**config.mk**
```make
export PLATFORM = ihp-sg13g2
export DESIGN_NAME = gbf_fill_controller
export DESIGN_NICKNAME = d
export VERILOG_FILES = /design/src/rtl/gbf_fill_controller.sv
export SDC_FILE = /design/constraint.sdc
export NUM_CORES = 2
export LEC_CHECK = 0
export BUFFER_PORTS_ARGS = -buffer_cell sg13g2_buf_2
export CAP_MARGIN = 20
export CORE_AREA = 35 35 495 498
export DETAILED_ROUTE_END_ITERATION = 10
export DIE_AREA = 0 0 530 533
export MAX_ROUTING_LAYER = Metal4
export PLACE_DENSITY_LB_ADDON = 0.05
export SETUP_SLACK_MARGIN = 0.02
export SYNTH_ARGS = -nofsm -noshare
export SYNTH_HDL_FRONTEND = slang
export SYNTH_SLANG_ARGS = --single-unit
```
**constraint.sdc**
```tcl
create_clock -name clk -period 1.2 [get_ports clk]
set_clock_uncertainty 0.1 [all_clocks]
set_input_delay 0.12 -clock clk [delete_from_list [all_inputs] [get_ports clk]]
set_output_delay 0.12 -clock clk [all_outputs]
set_load 0.05 [all_outputs]
```
**src/rtl/gbf_fill_controller.sv**
```systemverilog
// Stream loader for one gbf double buffer: writes fixed-size tiles alternately
// into buffer 1 and buffer 2 and publishes their ready/data_avail status.
module gbf_fill_controller #(
    parameter int unsigned DATA_BITWIDTH     = 512,
    parameter int unsigned ADDR_BITWIDTH     = 5,
    parameter int unsigned DEPTH             = 32,
    parameter int unsigned TILE_WORDS        = 32,
    parameter int unsigned NUM_TILES         = 8,
    parameter int unsigned TILE_CNT_BITWIDTH = 4
) (
    input  logic                     clk,
    input  logic                     reset,
    input  logic                     in_valid,
    input  logic [DATA_BITWIDTH-1:0] in_data,
    output logic                     in_ready,
    input  logic                     gbf1_need_data,
    input  logic                     gbf2_need_data,
    output logic                     en1a,
    output logic                     we1a,
    output logic [ADDR_BITWIDTH-1:0] addr1a,
    output logic [DATA_BITWIDTH-1:0] w_data1a,
    output logic                     en2a,
    output logic                     we2a,
    output logic [ADDR_BITWIDTH-1:0] addr2a,
    output logic [DATA_BITWIDTH-1:0] w_data2a,
    output logic                     buf1_ready,
    output logic                     buf2_ready,
    output logic                     data_avail,
    output logic                     all_loaded
);

    // Last word address of a tile, clamped so the write address never leaves the buffer.
    localparam int unsigned LAST_ADDR = ((TILE_WORDS < DEPTH) ? TILE_WORDS : DEPTH) - 1;

    typedef enum logic [2:0] {
        IDLE,
        FILL1,
        FILL2,
        COMMIT,
        DONE
    } state_t;

    state_t                     state;
    state_t                     state_nxt;
    logic [ADDR_BITWIDTH-1:0]   word_cnt;
    logic [TILE_CNT_BITWIDTH-1:0] tile_cnt;
    logic                       target;
    logic                       accept;
    logic                       last_word;
    logic                       commit;

    assign last_word  = (word_cnt == ADDR_BITWIDTH'(LAST_ADDR));
    assign accept     = in_valid & in_ready;
    assign commit     = (state == COMMIT);
    assign data_avail = buf1_ready | buf2_ready;

    always_ff @(posedge clk or negedge reset) begin
        if (!reset) begin
            state <= IDLE;
        end else begin
            state <= state_nxt;
        end
    end

    always_comb begin
        state_nxt  = state;
        in_ready   = 1'b0;
        all_loaded = 1'b0;
        case (state)
            IDLE: begin
                if (tile_cnt == TILE_CNT_BITWIDTH'(NUM_TILES)) begin
                    state_nxt = DONE;
                end else if (!target && !buf1_ready) begin
                    state_nxt = FILL1;
                end else if (target && !buf2_ready) begin
                    state_nxt = FILL2;
                end
            end
            FILL1, FILL2: begin
                in_ready = 1'b1;
                if (in_valid && last_word) begin
                    state_nxt = COMMIT;
                end
            end
            COMMIT: begin
                state_nxt = IDLE;
            end
            DONE: begin
                all_loaded = 1'b1;
            end
            default: begin
                state_nxt = IDLE;
            end
        endcase
    end

    always_ff @(posedge clk or negedge reset) begin
        if (!reset) begin
            word_cnt <= '0;
            tile_cnt <= '0;
            target   <= 1'b0;
        end else if (commit) begin
            word_cnt <= '0;
            tile_cnt <= tile_cnt + 1'b1;
            target   <= ~target;
        end else if (accept && !last_word) begin
            word_cnt <= word_cnt + 1'b1;
        end
    end

    // Write strobes are registered: one cycle after acceptance, held for one cycle.
    always_ff @(posedge clk or negedge reset) begin
        if (!reset) begin
            en1a     <= 1'b0;
            we1a     <= 1'b0;
            addr1a   <= '0;
            w_data1a <= '0;
            en2a     <= 1'b0;
            we2a     <= 1'b0;
            addr2a   <= '0;
            w_data2a <= '0;
        end else begin
            en1a <= accept && (state == FILL1);
            we1a <= accept && (state == FILL1);
            en2a <= accept && (state == FILL2);
            we2a <= accept && (state == FILL2);
            if (accept && (state == FILL1)) begin
                addr1a   <= word_cnt;
                w_data1a <= in_data;
            end
            if (accept && (state == FILL2)) begin
                addr2a   <= word_cnt;
                w_data2a <= in_data;
            end
        end
    end

    // A commit to a buffer takes priority over a simultaneous drain request.
    always_ff @(posedge clk or negedge reset) begin
        if (!reset) begin
            buf1_ready <= 1'b0;
            buf2_ready <= 1'b0;
        end else begin
            if (commit && !target) begin
                buf1_ready <= 1'b1;
            end else if (gbf1_need_data) begin
                buf1_ready <= 1'b0;
            end
            if (commit && target) begin
                buf2_ready <= 1'b1;
            end else if (gbf2_need_data) begin
                buf2_ready <= 1'b0;
            end
        end
    end

endmodule
```
; ---- Word level (Yosys, flattened, before mapping)
; Cells that the tools add are included.
[totals]
ff_bits = 1051
output_inout_bits = 1043
wordCells = 57
[classes]
n_addsub = 2
eq_ne = 8
mux = 13
bitwise = 4
n_reduce_logical = 18
[op_table]
columns = cell, count
row1 = $mux 3, 4
row2 = $mux 5, 2
row3 = $pmux 3 s3, 1
row4 = $logic_and 1x1->1, 8
row5 = $eq 3x2->1 const B, 2
row6 = $mux 1, 6
row7 = $reduce_bool 2->1, 3
row8 = $add 5x1->5 const B, 1
row9 = $eq 5x5->1 const B, 1
row10 = $add 4x1->4 const B, 1
row11 = $eq 4x4->1 const B, 1
row12 = $logic_not 1->1, 4
row13 = $ne 4x4->1 const B, 1
row14 = $eq 3x1->1 const B, 1
row15 = $eq 3x3->1 const B, 1
row16 = $logic_not 3->1, 1
row17 = $reduce_and 3->1, 1
row18 = $ne 2x2->1 const B, 1
row19 = $not 1->1, 2
row20 = $reduce_or 2->1, 1
row21 = $and 1x1->1, 1
row22 = $or 1x1->1, 1

; ---- Longest topological paths before layout
[depth]
word_depth = 7
depth_mapped = 7
mapped_depth_nobuf = 4

; ---- Least setup slack after synthesis
; OpenSTA, ideal clock, no wires.
[synth_path]
kind = reg2reg
start = reg state[0]
end = reg addr1a[0]
t_arrival_ps = 893
required_ps = 977
setup_slack_ps = 83
path_stages_with_launch = 8
synth_period_minus_slack_ps = 1117
path_cell_list = dfrbpq_1 buf_8 nor2b_2 and2_2 buf_16 buf_16 buf_8 mux2_1
[synth_between]
elab_chain_cells = 5
elab_cells_between_ends = 6
classes_between = 2 x eq/ne / 1 x mux / 1 x bitwise / 2 x reduce/logical
[synth_lines]
columns = element, line_no
row1 = start: declaration, 43  ; state_t state;
row2 = start signal: assignment, 61  ; state <= state_nxt;
row3 = $eq 3x1->1 or $eq 3x2->1 (tied branches), "69, 127"
row4 = $reduce_or 2->1, 69  ; case (state)
row5 = $mux 1, 69
row6 = $and 1x1->1, 53  ; assign accept = in_valid & in_ready;
row7 = $logic_and 1x1->1 (*), 127  ; if (accept && (state == FILL1)) begin
row8 = end signal: assignment, 128  ; addr1a <= word_cnt;
row9 = end: declaration, 20  ; output logic [ADDR_BITWIDTH-1:0] addr1a,
; Every way passes the cells marked *; elsewhere a longest branch is shown, timed or not.
; A chain may end at the register's enable or synchronous reset.

; ---- Worst setup path in the final report
[layout_path]
start = in in_valid
end = reg w_data1a[489]
[layout_between]
elab_chain_cells = 2
[layout_lines]
columns = element, line_no
row1 = start: declaration, 13  ; input logic in_valid,
row2 = $and 1x1->1, 53
row3 = $logic_and 1x1->1, 127
row4 = end signal: assignment, 129  ; w_data1a <= in_data;
row5 = end: declaration, 21  ; output logic [DATA_BITWIDTH-1:0] w_data1a,
; No other way between the ends.

==> metrics.txt <==
status finished with violations; failing checks fanout limit, setup timing; Seq/Total Area, Yosys 68.6%; CTS tree built; sequential fraction of design power 42.4%; RR Startpoint state[0]$_DFFE_PN0P_; die area 282000 µm²; CP Data Required Time 1390 ps; f_max 733 MHz; cell taking the most area after synthesis dfrbpq_1; Syn Nets 2800; Slew Viols, Final 0; CP max stage delay 410 ps; first-pass GRT wire length 360 mm; setup ws final -164 ps; DR WL Metal3 160 mm; crit path from in_valid; deepest clock path buffer count 4; final setup vio count 968; DIE HEIGHT 533 µm; slew of the pin with the lowest slew margin 252 ps; Hold Fails Final Rpt 0; commonest cells after routing, fill and taps aside 1616 x buf_2, 1046 x dfrbpq_1, 1033 x mux2_1; FP Rows 121; Main synth FF type dfrbpq_1; global-route usage over all layers 16.9%; wire per inst 56.5 µm; Gate power share 37.8%; top-area cell type share of the netlist area 68.6%; arrival time worst endpoint 1560 ps; Post-Syn Instances 2283; worst skew pair latency 420 ps; P_int 0.115 W; DRC viols 0; CTS Buf Count 181; slowest stage cell, crit path dlygate4sd3_1; hold path depth 3; routed vias 29300; Port Buffers 1559; WL Metal2 118 mm; Metal4 WL 4.11 mm; Placer Congestion 0.879; flops & latches, synth 1051; Max Used Layer Metal4; pwr/cell area 1460 nW/µm²; Final min period 1360 ps; tap cells 0; Slew HR 89.9%; fin crit share 114%; final setup TNS -66570 ps; Reg clk slew, reported paths 20 ps; CP Class input pin to flip-flop; Area after DPL 92000 µm²; Starting Density 35.7%; clock sinks 1051; max_cap viols 0; Core Util, Final 55.7%; CTS root buffer buf_16; share of layout cells above drive strength 1 43.9%; Distinct cells, synth 32; Reg2Reg Depth 10; pin count of the biggest net entering global routing 17; ranking of synthesized cells by area dfrbpq_1 69%, mux2_1 25%, buf_16 3.3%, buf_8 2.0%, xnor2_1 0.12%; DRT Pass-1 Iters 5; nets@finish 5509; endpoint class of the critical path flip-flop; Mapped Area 75000 µm²; clock network fraction of design power 19.7%; Max FO, Critical Path 8; max-fanout violation count 1; RSZ-0062 raised after global routing true; Hold Path Class input pin to flip-flop; gr ovfl total 0; Area growth, synth to finish 56.2%; commonest non-fill, non-tap cell in the layout buf_2; htree depth 5; core area 210000 µm²; DRT Wirelength 282 mm; R2R Setup Slk -150 ps; I/O Pins 1560; dpl hpwl 238 mm; Switching Share 33.0%; Worst IR Drop VDD 26.0 mV; DRT antenna net count 0; Leakage 7200 nW; via/cell ratio 5.87; antenna violations before repair 1; Hold Startpoint in_data[396]; crit start category input pin; worst-path cell chain buf_2 > dlygate4sd3_1 > nor2b_2 > and2_2 > buf_8 > buf_8 > buf_8 > buf_16 > buf_16 > buf_16 > mux2_1; vias in the first global route 32800; pre-CTS setup slack -868 ps; die width 530 µm; Initial DRC Count 1374; Post-Layout Inst Area 117000 µm²; Synthesis Warnings 1; P_sw 0.0566 W; Mean Syn Cell Area 32.9 µm²
[layer usage]
layer	global-route usage, %	up-vias
Metal5	-	-
Metal4	0.368	0
Metal3	25.2	346
Metal1	-	14400
Metal2	23.2	14500
[synthesized netlist by cell type (2+ instances only)]
library cell  instances
nand2_1               4
and3_1                2
buf_1                 8
a21oi_1               6
a221oi_1              2
mux2_1             1033
dfrbpq_1           1051
nand2b_1              2
buf_16               55
nor2_1                6
xnor2_1               6
nand3_1               5
nor3_1                2
inv_1                 8
o21ai_1               5
and2_1                2
buf_4                 4
buf_2                 2
buf_8                64
nor2b_2               4
[worst paths after layout]
| path | end |
|---|---|
| max | w_data1a[489]$_DFFE_PN0P_ |
| min | w_data1a[396]$_DFFE_PN0P_ |
| max reg2reg | w_data1a[489]$_DFFE_PN0P_ |
| min reg2reg | tile_cnt[3]$_DFFE_PN0P_ |
| max in group asynchronous | w_data1a[94]$_DFFE_PN0P_ |
| min in group asynchronous | w_data1a[293]$_DFFE_PN0P_ |
[cell type report]
type | instances | area, µm²
flip-flops and latches | 1051 | 51500
inverters | 8 | 56.2
multi-input cells | 1091 | 19400
diodes | 1 | 5.44
clock buffers | 186 | 8440
fillers | 10300 | 93100
repair buffers | 2659 | 37800
[timing repair]
| action | 4_1_cts | 5_1_grt |
|---|---|---|
| hold buffers | 516 | 0 |
| pin swaps | 2 | 2 |
| gates resized for setup | 336 | 242 |
| hold endpoints to repair | 1037 | 0 |
| setup buffers | 68 | 85 |
| endpoints found under the setup margin | 753 | 1124 |
[critical path, delay by kind of cell]
| kind | cells | cell delay (ps) |
|---|---|---|
| buf+inv | 8 | 920 |
| simple gates | 2 | 340 |
| mux | 1 | 160 |
[registers in the layout, indices dropped and copies added (netlist names), 3 cells and up]
register and flops:
state 3, addr1a 5, addr2a 5, word_cnt 5
tile_cnt 4, w_data2a 512, w_data1a 512
[through the flow]
step	hold WS [ps]	power, W	instances
floorplan	117	0.108	2283
global placement	175	0.130	4167
detailed placement	179	0.130	4173
CTS	32.5	0.168	4940
global route	35.0	0.176	4996
finish	167	0.171	4996
[cell families (layout without fill, tap and decap cells)]
group	after synthesis	in the layout	share of synthesized area, %
flip-flops	1051	1051	68.6
multiplexers	1033	1033	25.0
buffers and inverters	141	2853	5.57
AND/OR/NAND/NOR	37	37	0.503
AO/OA/AOI/OAI	15	15	0.205
XOR/XNOR	6	6	0.116
other	0	1	0
[power groups by stage]
stage	Sequential [W]	Clock (W)	Combinational, W
floorplan	0.0931	0	0.0149
global placement	0.0727	0	0.0578
detailed placement	0.0726	0	0.0577
CTS	0.0725	0.0339	0.0617
global route	0.0737	0.0352	0.0668
finish	0.0726	0.0338	0.0648
No activity file was read; power rests on OpenSTA's default activity.
